$ cat src/rtl/cdc_pulse_data.sv
// Single-clock model of a pulse-plus-data crossing: a 4-phase req/ack handshake
// with configurable synchronizer depth moves one DW-bit word per source pulse.
module cdc_pulse_data #(
    parameter int unsigned DW          = 8,
    parameter int unsigned SYNC_STAGES = 2
) (
    input  logic          clk,
    input  logic          rst,
    input  logic [DW-1:0] s_din,
    input  logic          s_vld,
    output logic [DW-1:0] d_dout,
    output logic          d_vld,
    output logic          active
);

    // Encoding is {req, active} so both handshake outputs come straight off flops.
    typedef enum logic [1:0] {
        ST_IDLE  = 2'b00,
        ST_REQ   = 2'b11,
        ST_DRAIN = 2'b01
    } state_t;

    state_t                 state;
    state_t                 state_nxt;
    logic                   req;
    logic                   accept_c;
    logic                   s_ack;
    logic                   ack;
    logic                   d_req;
    logic                   d_req_prev;
    logic                   d_rise_c;
    logic [SYNC_STAGES-1:0] req_sync;
    logic [SYNC_STAGES-1:0] ack_sync;
    logic [DW-1:0]          data_reg;

    // Source handshake state register.
    always_ff @(posedge clk or posedge rst) begin
        if (rst) begin
            state <= ST_IDLE;
        end else begin
            state <= state_nxt;
        end
    end

    // Source next state: accept, wait for ack high, then wait for ack low.
    always_comb begin
        state_nxt = state;
        case (state)
            ST_IDLE:  if (s_vld)  state_nxt = ST_REQ;
            ST_REQ:   if (s_ack)  state_nxt = ST_DRAIN;
            ST_DRAIN: if (!s_ack) state_nxt = ST_IDLE;
            default:  state_nxt = ST_IDLE;
        endcase
    end

    // Source outputs decoded from the state flops.
    always_comb begin
        req      = state[1];
        active   = state[0];
        accept_c = (state == ST_IDLE) && s_vld;
    end

    // Held from acceptance until the handshake fully retires.
    always_ff @(posedge clk or posedge rst) begin
        if (rst) begin
            data_reg <= '0;
        end else if (accept_c) begin
            data_reg <= s_din;
        end
    end

    // Forward and return synchronizer chains.
    always_ff @(posedge clk or posedge rst) begin
        if (rst) begin
            req_sync <= '0;
            ack_sync <= '0;
        end else begin
            req_sync <= {req_sync[SYNC_STAGES-2:0], req};
            ack_sync <= {ack_sync[SYNC_STAGES-2:0], ack};
        end
    end

    assign d_req    = req_sync[SYNC_STAGES-1];
    assign ack      = d_req;
    assign s_ack    = ack_sync[SYNC_STAGES-1];
    assign d_rise_c = d_req & ~d_req_prev;

    // Destination: one pulse and one data load per rising d_req.
    always_ff @(posedge clk or posedge rst) begin
        if (rst) begin
            d_req_prev <= 1'b0;
            d_vld      <= 1'b0;
            d_dout     <= '0;
        end else begin
            d_req_prev <= d_req;
            d_vld      <= d_rise_c;
            if (d_rise_c) begin
                d_dout <= data_reg;
            end
        end
    end

endmodule

$ cat config.mk
export PLATFORM = ihp-sg13g2
export DESIGN_NAME = cdc_pulse_data
export DESIGN_NICKNAME = d
export VERILOG_FILES = /design/src/rtl/cdc_pulse_data.sv
export SDC_FILE = /design/constraint.sdc
export NUM_CORES = 1
export LEC_CHECK = 0
export BUFFER_PORTS_ARGS = -buffer_cell sg13g2_buf_2
export CORE_AREA = 20 20 83 86
export CTS_BUF_LIST = sg13g2_buf_4 sg13g2_buf_8 sg13g2_buf_16
export CTS_CLUSTER_DIAMETER = 50
export DETAILED_ROUTE_END_ITERATION = 10
export DIE_AREA = 0 0 103 106
export GPL_ROUTABILITY_DRIVEN = 0
export GPL_TIMING_DRIVEN = 1
export PLACE_DENSITY = 0.69
export SLEW_MARGIN = 15
export SYNTH_ARGS = -nofsm -noshare
export SYNTH_HDL_FRONTEND = slang
export SYNTH_SLANG_ARGS = --single-unit
$ cat constraint.sdc
create_clock -name clk -period 1.7 [get_ports clk]
set_input_delay 0.085 -clock clk [delete_from_list [all_inputs] [get_ports clk]]
set_output_delay 0.085 -clock clk [all_outputs]
set_load 0.01 [all_outputs]
== After elaboration in Yosys (flattened, before gate mapping) ==
Index checks and enable logic that the tools add are counted.
Operators by class
  $add $sub $neg: 0
  multipliers: 0
  div/mod/pow operators: 0
  order comparisons: 0
  equal/unequal tests: 5
  shifts and indexed selects: 0
  mux-type cells: 4
  bitwise operators: 2
  reductions and logical operators: 3
Operators by type and width (number)
  $mux 2: 3
  $ne 2x2->1 const B: 3
  $pmux 2 s3: 1
  $reduce_and 3->1: 1
  $eq 2x1->1 const B: 1
  $eq 2x2->1 const B: 1
  $logic_not 2->1: 1
  $and 1x1->1: 1
  $logic_and 1x1->1: 1
  $not 1->1: 1
Storage, ports and cells
  flip-flop bits (word level): 24
  bits in latches: 0
  bits in writable memories: 0
  memory bits (read-only): 0
  input port bits: 11
  output and inout bits: 10
  logic and storage cells: 21
  memories kept: 0

== Longest topological paths before layout ==
  depth after elaboration: 3
  depth in mapped cells: 4
  depth with buffers taken out: 3

== Worst setup path before layout ==
Ideal clock, no wire load.
  path kind: reg2reg
  from: reg state[0]
  to: reg data_reg[0]
  library setup time: 122 ps
  data arrival time: 577 ps
  required time: 1578 ps
  slack: 1002 ps
  stages on the path, launching flop included: 4
  buffers on the path: 1
  clock period less this slack: 698 ps
  path through: dfrbpq_1 > nor3_2 > buf_8 > mux2_1
On the way
  word-level cells in the longest chain between the ends: 2
RTL lines
  start: declaration: line 23  | state_t state;
  start signal: assignment: line 41  | state <= state_nxt;
  $logic_not 2->1: line 60  | accept_c = (state == ST_IDLE) && s_vld;
  $logic_and 1x1->1: line 60
  end signal: assignment: line 68  | data_reg <= s_din;
  end: declaration: line 34  | logic [DW-1:0] data_reg;
Every way passes these cells.
A chain may end at the register's enable or synchronous reset.

== Worst setup path after layout ==
  from: reg state[0]
  to: reg data_reg[2]
The elaborated chain is that of the path after synthesis.

==> impl_summary.md <==
Placed design
The worst setup slack before clock tree synthesis is 0.795 ns. The number of buffers added on ports is 20. The total instance count after detailed placement is 73. The HPWL reported at the end of detailed placement is 1690 um. Summing all placed instances gives a cell area of 1720 um^2.

Final layout
Of the cells placed in the final design, the portion with a size suffix greater than 1 is 34.2%. The final design area excluding fillers is 1800 um^2. The final core area utilization is 47.6%. The repair_antennas step left the layout with diodes totalling 0. The count of cells in the finished layout, fillers not included, comes to 79. The number of nets at the end of the flow is 91. Compared with the post-synthesis result, the final layout area differs by 16.7%.

Logic synthesis
The average instance in the mapped netlist occupies 30.8 um^2. Of the total synthesized cell area, the portion taken by AND, OR, NAND and NOR gates is 3.66%. The library cell with the largest summed area after synthesis is dfrbpq_1. Counting instances in the post-synthesis netlist gives the leading cell types as dfrbpq_1 (23), mux2_1 (16), nand2b_1 (3). The yosys synthesis warning count is 1. In the post-synthesis netlist, the cell with the most instances is dfrbpq_1. The number of cells produced by synthesis is 50. After synthesis the cells add up to 1540 um^2. The parity-gate share of the synthesized area counting xor and xnor cells is 0%.

The leading register cell type out of synthesis is dfrbpq_1. The share of the Yosys chip area taken by registers is 73.2%. The number of nets produced by synthesis is 61.

The dominant combinational cell family by area after synthesis is multiplexers. The share of the synthesized area in compound gates (AO/OA/AOI/OAI) is 0.590%. The synthesized design contains 23 register bits. Ranked by total cell area, the synthesized netlist is headed by dfrbpq_1 (73%), mux2_1 (19%), nand2b_1 (1.8%). The multiplexer share of the synthesized area is 18.9%. The area fraction of the dominant cell type after synthesis is 73.2%.

The number of different library cells used by synthesis comes to 10.

Timing
The max-slew violation count is 0. The number of failing hold endpoints at the final stage was 0. For the final routed database, the setup TNS stands at 0 ns. The headroom to the max-slew limit is 90.7%.

After layout, the worst path uses 52.7% of the clock period. Across the routed clock network, the largest skew measured is 0.00181 ns. The smallest clock period supported by the final layout is computed as 0.896 ns. The worst-case setup margin in the final layout is 0.804 ns.

Setup repair after global routing left no endpoint under its margin. The number of setup violations in the final report is 0. At the pin with the least slew margin, the transition time is 0.233 ns. Static timing analysis puts the maximum clock frequency at 1.12 GHz. The max-fanout violation count is 0. On the final layout, the worst hold slack is 0.0837 ns.

Pwr
The net load switching power is 0.322 mW. Across the VDD grid, the largest voltage drop is 4910 uV. For this design the static power due to leakage is 132 nW. Combinational cells account for 20.7% of the total power. The internal portion of the total power is 1.44 mW. The overall power is 1.77 mW. For this design the ratio of total power to cell area is 983 nW/um^2. The register share of total power is 67.0%. In this run, the clock network consumes 12.3% of the power. Net switching is 18.2% of the power.

Critical path
The worst reg2reg path depth is 3. The worst path arrival time is 0.97 ns. The critical path capture point type is a register. Tracing the worst setup path back leads to its startpoint at state[0]. In this run the critical register-to-register path is launched from state[0].

STA puts the critical path data required time at 1.77 ns. Along the worst path, the maximum fanout reaches 8. The category of the critical setup timing path is register to register. The kind of start point of the critical path is a register.

Routing
Across all layers, the routed design uses 436 vias. The first-pass iteration count of the detailed router is 2. For this block, the initial DRC count from the detailed router was 20. In the routed design, unresolved DRC markers number 0.

Dividing the detail-routed via count by the number of cells gives 5.52. The average wire per cell in the routed design is 27.9 um. The detail route stage leaves a number of antenna-violating nets equal to 0.

For this block, the routed nets add up to 2200 um of wire.

Clock network
The CTS buffer count is 5. TritonCTS built the clock tree. The total clock sinks is 23. The clock reaches the later pin of the worst-skew pair after 0.19 ns. The H-tree depth is 2. The count of hold buffers inserted by post-cts repair is 0. The count of buffers added by post-CTS timing repair for setup is 0. The number of gates resized after cts is 0. In this run the deepest clock path goes through 2 buffers.

The CTS clock-pin slew for the worst setup and hold paths is 0.04 ns. The cell chosen for the clock root is buf_4.

GRT
The via count of the first global-routing pass is 528. The wire length of the first global-routing pass is 3480 um. Summed over all layers, the global routing overflow is 0. The total track usage is 3.21%. The number of antenna violations at the first check in global routing was 0. The largest net degree at the start of global routing is 9.

Floorplanning
Once the floorplan was initialized, standard cells occupied 40.8% of the core. After floorplanning, the core was divided into 16 placement rows. The flow inserted 0 tap cells. 21 I/O pins were placed. The y dimension of the die is 106 um. The die covers 10900 um^2.

The core box area is 3770 um^2. The horizontal extent of the die is 103 um.

Hold path
The tightest min-delay check is of the primary input to register type. The origin of the worst min-delay path is s_din[3]. Counting instances, the worst hold path has a depth of 2.

Flow run
The number of max-capacitance violations reported is 0.

Status
The flow ran to the end, and the final reports show no timing, DRC or antenna violations.
-- logic make-up (layout without fill, tap and decap cells) --
family / after synthesis / after routing
muxes: 16 / 16
and+or+nand+nor: 5 / 5
DFF: 23 / 23
AOI/OAI and AO/OA: 1 / 1
buffers and inverters: 5 / 34
-- worst max-delay path, cell delays in order (launching register included) --
cell and delay (ns):
dfrbpq_1 0.21, nor3_2 0.14, buf_1 0.22, mux2_1 0.20
-- cells in the final DEF (no fill, tap or decap) --
cell and instances:
dfrbpq_1 23, buf_2 20, mux2_1 16, buf_4 5
buf_1 5, nand2b_1 3, inv_1 3, inv_2 1
nor3_2 1, o21ai_1 1, nand3b_1 1
-- layer usage --
layer | wire length [um] | vias up | share of wire, % | track usage, %
Metal4 | 0 | 0 | 0 | 0
Metal1 | - | 247 | - | -
Metal2 | 1210 | 189 | 55 | 8.41
Metal5 | 0 | - | 0 | 0
Metal3 | 990 | 0 | 45 | 4.94
-- layout make-up --
cell class,count,area [um^2]
fill,223,1980
clock buffer,5,72.6
inverter,3,18.1
clock inverter,1,5.44
sequential,23,1130
timing repair buffer,25,218
multi-input combinational,22,356
-- power by group through the flow --
stage	registers [mW]	clock network (mW)	logic [mW]
6_report	1.18	0.218	0.365
5_1_grt	1.21	0.241	0.405
4_1_cts	1.19	0.220	0.376
3_5_place_dp	1.20	0	0.377
3_3_place_gp	1.19	0	0.368
2_1_floorplan	1.19	0	0.244
-- final timing paths --
| path | slack (ns) | end |
|---|---|---|
| worst min register to register | 0.20 | req_sync[1] |
| min in group asynchronous | 0.17 | d_dout[6] |
| worst min-delay path | 0.08 | data_reg[3] |
| max in group asynchronous | 1.25 | d_dout[5] |
| worst max-delay path | 0.80 | data_reg[2] |
| worst max register to register | 0.80 | data_reg[2] |
No activity file was read; power rests on OpenSTA's default activity.
